### config.mk
export PLATFORM = asap7
export DESIGN_NAME = st2_reg_file
export DESIGN_NICKNAME = d
export VERILOG_FILES = /design/src/rtl/st2_rf_pkg.sv /design/src/rtl/st2_reg_file.sv
export SDC_FILE = /design/constraint.sdc
export NUM_CORES = 1
export LEC_CHECK = 0
export ABC_AREA = 1
export BUFFER_PORTS_ARGS = -buffer_cell BUFx2_ASAP7_75t_R
export CORE_ASPECT_RATIO = 1.1
export CORE_MARGIN = 1.2
export CORE_UTILIZATION = 40
export CORNER = WC
export DETAILED_ROUTE_END_ITERATION = 7
export HOLD_SLACK_MARGIN = 15.0
export PLACE_DENSITY = 0.61
export SLEW_MARGIN = 20
export SYNTH_ARGS = -nofsm -noshare
export SYNTH_HDL_FRONTEND = slang
export SYNTH_SLANG_ARGS = --single-unit
### constraint.sdc
# times in ps, capacitances in fF
create_clock -name clk -period 1026 [get_ports clk]
set_clock_uncertainty 5 [all_clocks]
set_input_delay 102.6 -clock clk [delete_from_list [all_inputs] [get_ports clk]]
set_output_delay 102.6 -clock clk [all_outputs]
set_load 0.5 [all_outputs]
### src/rtl/st2_rf_pkg.sv
// Shared constants for the stage-2 (decode) register file.
// Widths, the R15 index, the R15-redirect opcode and the regWrite bit positions.
package st2_rf_pkg;

    localparam int DEF_DATA_W = 16;
    localparam int DEF_ADDR_W = 4;

    localparam logic [3:0] R15_IDX      = 4'd15;
    localparam logic [3:0] OPC_READ_R15 = 4'b0101;

    localparam int WE_PORT1 = 1;
    localparam int WE_PORT2 = 0;

endpackage

### src/rtl/st2_reg_file.sv
// Decode-stage register file: 16 x 16-bit registers, two combinational read ports,
// two write ports plus a dedicated R15 write. Optional macro ST2_RF_PRESET_EN makes reset load regs[i] = i.
module st2_reg_file
    import st2_rf_pkg::*;
#(
    parameter int DATA_W = DEF_DATA_W,
    parameter int ADDR_W = DEF_ADDR_W
) (
    input  logic              clk,
    input  logic              rst,
    input  logic [ADDR_W-1:0] ReadReg1,
    input  logic [ADDR_W-1:0] ReadReg2,
    input  logic [3:0]        Opcode,
    input  logic [ADDR_W-1:0] WriteReg1,
    input  logic [ADDR_W-1:0] WriteReg2,
    input  logic [DATA_W-1:0] WriteDataReg1,
    input  logic [DATA_W-1:0] WriteDataReg2,
    input  logic              WriteR15,
    input  logic [1:0]        regWrite,
    output logic [DATA_W-1:0] ReadDataReg1,
    output logic [DATA_W-1:0] ReadDataReg2
);

    localparam int DEPTH = 2 ** ADDR_W;
    localparam logic [ADDR_W-1:0] R15_ADDR = ADDR_W'(R15_IDX);

    logic [DATA_W-1:0] regs_r [DEPTH];
    logic [ADDR_W-1:0] rd2_idx_s;

    // Register storage: reset, then writes; later assignments win so WriteR15 > port 1 > port 2.
    always_ff @(posedge clk) begin
        if (rst) begin
            for (int i = 0; i < DEPTH; i++) begin
`ifdef ST2_RF_PRESET_EN
                regs_r[i] <= DATA_W'(i);
`else
                regs_r[i] <= {DATA_W{1'b0}};
`endif
            end
        end else begin
            if (regWrite[WE_PORT2]) begin
                regs_r[WriteReg2] <= WriteDataReg2;
            end
            if (regWrite[WE_PORT1]) begin
                regs_r[WriteReg1] <= WriteDataReg1;
            end
            if (WriteR15) begin
                regs_r[R15_ADDR] <= WriteDataReg2;
            end
        end
    end

    // Read port 2 index: opcode 0101 redirects it to R15 (wide-result high word).
    always_comb begin
        rd2_idx_s = ReadReg2;
        if (Opcode == OPC_READ_R15) begin
            rd2_idx_s = R15_ADDR;
        end else begin
            rd2_idx_s = ReadReg2;
        end
    end

    // Combinational reads from stored contents only; no write bypass.
    always_comb begin
        ReadDataReg1 = regs_r[ReadReg1];
        ReadDataReg2 = regs_r[rd2_idx_s];
    end

endmodule

* Yosys cells after proc, flatten, opt, wreduce, memory -nomap -nowiden *
Memory sizes are Yosys's and may differ from the RTL's.
Cells that the tools add are included.

word-level totals
  register bits after elaboration = 0
  bits in writable memories = 256
  bits of input ports = 57
  output and inout bits = 32
  word-level logic and storage cells = 32
  memories kept = 1

memory list
  memory  depth  bits a word  read ports  clocked after memory_dff  write ports  line                RTL
  regs_r  16     16           2           0                         16           st2_reg_file.sv:27  logic [DATA_W-1:0] regs_r [DEPTH];

cells by class
  eq/ne operators = 3
  muxes and demuxes = 19
  bitwise logic cells = 7
  reductions and logical operators = 2

operators with widths
  operator                                              count
  two-way mux 16 bit                                    3
  OR reduction 16 bit                                   2
  two-way mux 1 bit                                     13
  two-way mux 4 bit                                     3
  equality test 4 bit (second input constant)           2
  AND 1 bit                                             4
  equality test 4 x 3 -> 1 bit (second input constant)  1
  inverter 1 bit                                        2
  bitwise OR 1 bit                                      1

* Logic depth before layout (Yosys ltp) *
Gate-level depths: netlist of run 1.

  depth after elaboration = 8
  depth in mapped cells = 11
  mapped depth without buffers = 9

* Least setup slack after synthesis of run 1 *
Ideal clock, no wire load.

  path type = input-to-output
  start = input ReadReg2[0]
  end = output ReadDataReg2[2]
  data arrival time = 422.1 ps
  data required time = 918.4 ps
  setup slack = 496.3 ps
  stages on the path = 10
  cell sequence = BUFx3 > INVx2 > OAI21x1 > BUFx2 > BUFx2 > NAND2x1 > AOI21x1 > AOI21x1 > NAND2x1 > NAND2x1

between the ends
  word-level cells in the longest chain between the ends = 2

ends and longest elaborated chain
  element                    line                RTL
  start: declaration         st2_reg_file.sv:12  input logic [ADDR_W-1:0] ReadReg2,
  two-way mux 4 bit          st2_reg_file.sv:56  if (Opcode == OPC_READ_R15) begin
  memory read (16 x 16 bit)  --
  end: declaration           st2_reg_file.sv:21  output logic [DATA_W-1:0] ReadDataReg2

No other way between the ends.

* Worst setup path in the final report of run 1 *
  start = input ReadReg2[0]
  end = output ReadDataReg2[10]

The elaborated chain is that of the path after synthesis.

==> results of run 1 <==
-- kinds of logic (layout without fill, tap and decap cells) --
logic type             count (synthesis)  after routing  share of synthesized area (%)
buffers and inverters                539            483                           10.5
AND/OR/NAND/NOR                     1144           1144                           36.9
AO/OA/AOI/OAI                        853            853                           29.4
flip-flops                           256            256                           23.2
-- layer usage --
metal	part of all wire, %	vias up
M7	0	-
M6	0.072	0
M5	2.4	6
M4	10	167
M3	52	1741
M2	35	14109
M1	-	8926
-- tightest hold or removal path, cell delays in order --
cell	delay (ps)
BUFx2	36
AOI21x1	21
NAND2x1	13
-- area by class of cell --
cell class,count,area (um2)
Clock inverter,2,0.452
Fill cell,4024,463
Sequential cell,256,74.6
Multi-Input combinational cell,1997,213
Clock buffer,30,7.03
Tap cell,273,7.96
Inverter,289,13.0
Timing Repair Buffer,162,13.8
-- layout by cell type (no fill, tap or decap), types with 75 or more instances in the layout --
cell type  instances
NAND2x1          418
AOI21x1          381
NOR2x1           356
INVx1            276
AO21x1           257
DFFHQNx1         256
NAND3x1          236
BUFx2            133
AND2x2            95
OAI21x1           88
AOI22x1           75
-- worst paths after layout --
check | startpoint | end | cells past startpoint
worst max-delay path | ReadReg2[0] | ReadDataReg2[10] | 10
worst min register to register | regs_r[12][14] | regs_r[12][14] | 1
worst min-delay path | WriteDataReg2[10] | regs_r[3][10] | 3
worst max register to register | regs_r[6][11] | regs_r[6][11] | 3
-- power groups by stage --
stage	sequential [mW]	combinational (mW)	clock, mW
2_1_floorplan	0.256	0.110	0
4_1_cts	0.250	0.135	0.203
5_1_grt	0.250	0.141	0.211
3_3_place_gp	0.257	0.134	0
3_5_place_dp	0.257	0.135	0
6_report	0.250	0.137	0.203
-- cell usage after synthesis, types with 3 or more instances --
library cell / number
AOI22x1: 75
NOR3x1: 8
OAI21x1: 88
BUFx5: 5
AOI211x1: 4
NAND2x2: 5
BUFx4: 5
NOR2x2: 6
BUFx6f: 18
AOI21x1: 381
BUFx2: 182
DFFHQNx1: 256
NOR2x1: 356
AND2x2: 95
AND4x1: 3
OA21x2: 32
INVx1: 282
BUFx4f: 6
AND3x1: 16
AO21x1: 257
NAND2x1: 418
INVx2: 6
BUFx3: 33
NAND3x1: 236
OAI22x1: 16
-- through the flow --
stage	instances	hold WS (ps)	total power [mW]	cell area [um2]
finish	3009	22.6	0.589	330
global route	3009	17.5	0.602	330
CTS	3003	17.3	0.588	328
detailed placement	2969	75.1	0.392	321
global placement	2967	74.1	0.391	321
floorplan	2792	72.1	0.367	321
-- repair_timing --
action                                 4_1_cts  5_1_grt
setup buffers                                0        0
endpoints found under the hold margin        4        0
hold buffers                                 2        0
setup endpoints to repair                    0        0
==> metrics.cfg, run 1 <==
[placement]
dp_hpwl_um = 6660
io_buffers = 88
gp_congestion = 0.606
pre_cts_ws_ps = 204

[synthesis]
ys_seq_area_share_pct = 23.2
synthArstFlopShare_pct = 0
synth_top_area_cell = DFFHQNx1
synth.area.top_cells = DFFHQNx1 (23%), AOI21x1 (14%), NAND3x1 (12%)
syn_nets = 2849
ys_warn_count = 1
synthDominantCellAreaShare_pct = 23.2
synthesis.area_um2 = 321
synthFlopType = DFFHQNx1
syn_avg_cell_area_um2 = 0.115
synth_seq_cells = 256
synth_cell_types = 28
synthCells = 2792

[drt]
wl_m2_um = 3420
postRouteAntennaNets = 0
drt_wl_total_um = 9690
wl_m4_um = 1010
wire_per_inst_um = 3.22
wl_m3_um = 5020
dr.pass1.iters = 6
drc = 0
vias = 24949
drtIter0Drc = 432
drt-vias-per-instance = 8.29

[setup_path]
worst-path-buf-inv = 4
crit_family = buffers and inverters
start_kind = input pin
cp.required_ps = 918
crit_chain = BUFx2, INVx5, OAI21x1, BUFx5, AND2x2, OAI21x1, NAND2x1, NAND2x1, NAND2x1, BUFx2
crit_type = input pin to primary output
crit_fanout = 50
cpMostUsedCell = NAND2x1
end_kind = primary output
r2r_setup_slack_ps = 821
slowest_delay_ps = 118
crit_slowest_cell = BUFx5
arrival_ps = 742

[global_routing]
grt_pass1_vias = 21788
grt-ovfl-total = 0
grtUsageTotal_pct = 12.0
grt_use_m4_pct = 2.09
top_usage_layer = M2
grt_use_m3_pct = 26.2
grt_pass1_wl_um = 13900
grt_max_degree = 76
use_m2_pct = 27.5

[cts]
numCtsBuffers = 18
clk_pin_slew_worst_paths_ps = 21
cts_sinks = 256
cts_tree = done
htreeDepth = 1
clk_latency_ps = 128
root_buffer = BUFx8
clockBufferDepth = 3
post_cts_resized = 0

[final_layout]
reg_top3 = regs_r (256)
largest_reg_flops = 256
layout.nets = 2781
syn_to_final_growth_pct = 2.68
largest-register = regs_r
final_util_pct = 41.6
drive_gt1_share_pct = 12.6
antenna_cells = 0

[pwr]
cellLeakagePower_nw = 3680
peakVddDrop_mv = 1.40
p_per_area_nw_per_um2 = 1790
power_switching_uw = 188
internal-power_uw = 398
p_sw_share_pct = 31.9
p_clk_share_pct = 34.4
pwr-share-comb_pct = 23.2
seqPwrFrac_pct = 42.4

[run]
drv_cap = 0

[timing]
slew_violations = 0
rsz0062_at_grt = no
fin_crit_sh_pct = 82.8
hold_viol = 0
final.setup.tns_ps = 0
tightest_slew_ps = 275
timing.fmax_ghz = 1.18
setup_violations = 0
relSlewSlack_pct = 14.0
setup_ws_ps = 176
fin_crit_ps = 850

[floorplan]
start_util_pct = 40.5
core_area_um2 = 793
ios = 89
rows = 109
dieArea_um2 = 945
die_y_um = 32.1
die_x_um = 29.4

[outcome]
outcome = finished, final reports clean

[worst_hold_path]
hold_path_class = input pin to flop

No activity file was read; power rests on OpenSTA's default activity.
==> inputs of run 2 (changes only) <==
- ABC_AREA: 1 -> 0
- PLACE_DENSITY: 0.61 -> 0.63
- clock period: 1026 -> 760 ps (I/O delays scaled with it)
==> metrics.cfg, run 2 <==
[pwr]
p_per_area_nw_per_um2 = 3010
cellLeakagePower_nw = 2890
peakVddDrop_mv = 1.57

[setup_path]
arrival_ps = 562
ff2ff_path_depth = 3
crit_fanout = 30
cp.required_ps = 679
start_kind = input pin
r2r_start = regs_r[2][2]
end_kind = primary output
crit_type = input pin to primary output
r2r-end = regs_r[2][2]
r2r_setup_slack_ps = 550

[synthesis]
syn_nets = 1957
synthCells = 1900
ys_seq_area_share_pct = 31.2
synth_seq_cells = 256
synthArstFlopShare_pct = 0
syn_avg_cell_area_um2 = 0.126
synthTopCellsByCount = DFFHQNx1 (256), INVx1 (226), BUFx2 (171)
synthFlopType = DFFHQNx1
synth_cell_types = 35
synthesis.area_um2 = 239
synth_top_area_cell = DFFHQNx1
synth_most_common_cell = DFFHQNx1
synthDominantCellAreaShare_pct = 31.2
synth.area.top_cells = DFFHQNx1 (31%), AO221x1 (9.5%), AO222x2 (8.2%)
ys_warn_count = 1

[timing]
fin_crit_ps = 643
relSlewSlack_pct = 19.5
timing.fmax_ghz = 1.56
tightest_slew_ps = 258
rsz0062_at_grt = no
slew_violations = 0
setup_ws_ps = 117
final.setup.tns_ps = 0
hold_viol = 0
fin_crit_sh_pct = 84.6
setup_violations = 0

[drt]
postRouteAntennaNets = 0
drc = 0
vias = 20315
drt_wl_total_um = 8010
wire_per_inst_um = 3.88
dr.pass1.iters = 4
drtIter0Drc = 768
drt-vias-per-instance = 9.84

[floorplan]
start_util_pct = 40.6
dieArea_um2 = 721
core_area_um2 = 589
ios = 89
rows = 94
die_y_um = 28.0
die_x_um = 25.7

[final_layout]
drive_gt1_share_pct = 33.6
final_cells = 2065
largest-register = regs_r
mostFrequentLayoutCells = DFFHQNx1 (256), INVx1 (222), AO21x1 (167), AO221x1 (155), NAND2x1 (144)
multi_input_area_um2 = 138
reg_top3 = regs_r (256)
final_common_cell = DFFHQNx1
seq_area_um2 = 74.6
largest_reg_flops = 256
fillers = 2800
layout.nets = 1923
syn_to_final_growth_pct = 3.43
antenna_cells = 0

[cts]
root_buffer = BUFx8
numCtsBuffers = 17
cts_sinks = 256
clk_pin_slew_worst_paths_ps = 24
clk_latency_ps = 127
cts_tree = done
htreeDepth = 1
clockBufferDepth = 3

[global_routing]
grtUsageTotal_pct = 12.7
grt_pass1_wl_um = 11200
grt_max_degree = 80
grt_pass1_vias = 17539
grt-ovfl-total = 0

[run]
drv_cap = 0

[outcome]
outcome = finished, final reports clean

[placement]
dp.cells = 2019
io_buffers = 88
gp_congestion = 0.601
pre_cts_ws_ps = 141
dp_hpwl_um = 5140

[worst_hold_path]
hold_depth = 2
hold_path_class = input pin to flop
min_from = WriteDataReg1[4]
holdPathEnd = regs_r[3][4]

==> run 2: layout make-up <==
class | count | area share (%)
Clock buffer | 26 | 2.58
Inverter | 228 | 4.12
Sequential cell | 256 | 30.2
Multi-Input combinational cell | 1213 | 55.8
Clock inverter | 4 | 0.206
Timing Repair Buffer | 150 | 4.89
Tap cell | 188 | 2.22
==> run 2: report_power, final <==
part	total [mW]	internal (mW)	switching, mW
sequential	0.335	0.327	0.00731
clock	0.262	0.139	0.123
combinational	0.146	0.0632	0.0811
total	0.744	0.530	0.211
==> run 2: cells by family (layout without fill, tap and decap cells) <==
logic type	after synthesis	in the layout	share of synthesized area, %
flip-flops	256	256	31.2
buffers and inverters	431	408	11.1
AO/OA/AOI/OAI	740	740	39.7
AND/OR/NAND/NOR	473	473	18.0
==> run 2: worst max-delay path by stage <==
stage / start / end / slack [ps] / cells after the start
finish: ReadReg1[1] / ReadDataReg1[0] / 117 / 8
global placement: ReadReg1[1] / ReadDataReg1[15] / 142 / 8
CTS: ReadReg1[1] / ReadDataReg1[15] / 140 / 8
global route: Opcode[3] / ReadDataReg2[11] / 116 / 8
detailed placement: ReadReg1[1] / ReadDataReg1[15] / 141 / 8
floorplan: Opcode[3] / ReadDataReg2[0] / 295 / 7
==> run 2: critical path: stages <==
cell,delay (ps)
BUFx4,62
INVx2,103
BUFx6f,71
OA211x2,64
OA21x2,39
AO21x1,44
AO21x1,42
BUFx2,32
==> run 2: repair_timing <==
item                                   4_1_cts  5_1_grt
endpoints found under the hold margin       14        3
setup buffers                                0        0
gates resized for setup                      0        0
hold buffers                                 8        2
setup endpoints to repair                    0        0
==> run 2: routing by layer <==
layer	global-route usage, %	vias up	routed length, um
M7	0.115	-	5
M6	0.0677	4	9
M5	2.58	10	240
M4	3.77	180	1210
M3	26.3	1963	3890
M2	28.8	11153	2650
M1	-	7005	-
==> run 2: per-stage QoR <==
step / instance area, um2 / power (mW) / hold WS (ps) / utilization (%)
floorplan: 239 / 0.456 / 92.6 / -
detailed placement: 239 / 0.488 / 103 / 40.5
finish: 247 / 0.744 / 17.4 / 42.0
CTS: 246 / 0.739 / 15.1 / 41.8
global placement: 239 / 0.487 / 102 / 40.5
global route: 247 / 0.756 / 15.3 / 42.0
==> inputs of run 3 (changes only) <==
- ABC_AREA: 0 -> 1
- PLACE_DENSITY: 0.63 -> 0.61
- clock period: 760 -> 600 ps (I/O delays scaled with it)
==> metrics.cfg, run 3 (synthesis gave the netlist of run 1 again) <==
[final_layout]
largest-register = regs_r
layout.nets = 2900
largest_reg_flops = 256
final_cells = 3126
drive_gt1_share_pct = 16.2
syn_to_final_growth_pct = 5.72
final_util_pct = 42.8
final_common_cell = NAND2x1
mostFrequentLayoutCells = NAND2x1 (418), AOI21x1 (381), NOR2x1 (356), INVx1 (276), AO21x1 (257)
antenna_cells = 0
reg_top3 = regs_r (256)

[timing]
fin_crit_sh_pct = 91.8
relSlewSlack_pct = 28.4
final.setup.tns_ps = 0
tightest_slew_ps = 229
rsz0062_at_grt = no
slew_violations = 0
hold_viol = 0
setup_violations = 0
timing.fmax_ghz = 1.82
fin_crit_ps = 551

[worst_hold_path]
hold_path_class = input pin to flop
min_from = WriteDataReg1[10]
holdPathEnd = regs_r[15][10]
hold_depth = 4

[floorplan]
ios = 89
die_x_um = 29.4
start_util_pct = 40.5
rows = 109
die_y_um = 32.1
dieArea_um2 = 945
core_area_um2 = 793

[global_routing]
grt_max_degree = 70
grt_pass1_wl_um = 14600
grt_pass1_vias = 22959
grtUsageTotal_pct = 12.7
grt-ovfl-total = 0

[setup_path]
ff2ff_path_depth = 4
start_kind = input pin
arrival_ps = 486
r2r_start = regs_r[6][9]
r2r-end = regs_r[6][9]
r2r_setup_slack_ps = 382
crit_fanout = 15
end_kind = primary output
cp.required_ps = 535
crit_type = input pin to primary output

[cts]
htreeDepth = 1
holdBufCountCts = 64
clockBufferDepth = 3
root_buffer = BUFx8
cts_tree = done
post_cts_resized = 0
cts_sinks = 256
cts_setup_buffers = 0
clk_latency_ps = 128
clk_pin_slew_worst_paths_ps = 24
numCtsBuffers = 18

[drt]
vias = 25923
drt-vias-per-instance = 8.29
postRouteAntennaNets = 0
dr.pass1.iters = 6
wire_per_inst_um = 3.29
drc = 0
drt_wl_total_um = 10300
drtIter0Drc = 384

[run]
drv_cap = 0

[pwr]
cellLeakagePower_nw = 3880
p_per_area_nw_per_um2 = 2960
peakVddDrop_mv = 2.86

[placement]
io_buffers = 88
dp_hpwl_um = 7200
dp.cells = 3031
gp_congestion = 0.596

[outcome]
outcome = finished, final reports clean

-- run 3: changes by cell type in the layout (fill, tap and decap cells not counted), sizes merged, moves of 58 or more --
cell	delta
AOI21	+380
NOR2	+283
NAND2	+279
NAND3	+235
AO221	-155
BUF	+134
OA211	-132
AO222	-112
AO21	+87
AOI22	+74
OAI21	+72
AO22	-64
INV	+58
-- run 3: report_power, final --
| group | total (mW) | internal (mW) | leakage [nW] | switching, mW |
|---|---|---|---|---|
| clock network | 0.337 | 0.182 | 144 | 0.155 |
| registers | 0.427 | 0.415 | 659 | 0.0111 |
| logic | 0.242 | 0.0810 | 3070 | 0.158 |
-- run 3: worst max path at each step --
stage	from	to	cells after the start
finish	Opcode[3]	ReadDataReg2[8]	12
global route	Opcode[3]	ReadDataReg2[8]	12
global placement	Opcode[3]	ReadDataReg2[8]	12
CTS	Opcode[3]	ReadDataReg2[8]	12
floorplan	ReadReg2[0]	ReadDataReg2[2]	10
detailed placement	WriteR15	regs_r[14][1]	9
-- run 3: area by class of cell --
class                   count  area [um2]
clock inverters             1      0.0729
flip-flops and latches    256        74.6
well taps                 273        7.96
multi-input cells        1997         213
fillers                  4066         453
inverters                 289        13.0
clock buffers              29        6.82
repair buffers            281        24.2
-- run 3: stage by stage --
stage	hold WS (ps)	worst slack (ps)	total power, mW	area, um2
5_1_grt	15.3	34.0	1.02	340
3_5_place_dp	75.9	46.8	0.673	328
2_1_floorplan	62.9	155	0.624	321
4_1_cts	16.5	55.8	1.00	339
3_3_place_gp	74.0	56.6	0.672	328
6_report	18.6	49.4	1.01	340
-- run 3: worst max-delay path, cell delays in order --
cell,delay (ps)
BUFx2,27
INVx1,15
NAND2x1,19
OAI21x1,41
BUFx6f,54
BUFx2,79
NOR2x1,34
AOI21x1,23
AOI21x1,25
NAND2x1,41
NAND2x1,23
BUFx2,31
-- run 3: per-layer routing --
layer	GRT usage (%)	wire length, um	vias up
M7	0	0	-
M6	0	1	0
M5	2.46	318	4
M4	2.51	1140	215
M3	27.9	5320	1945
M2	28.2	3490	14597
M1	-	-	9162
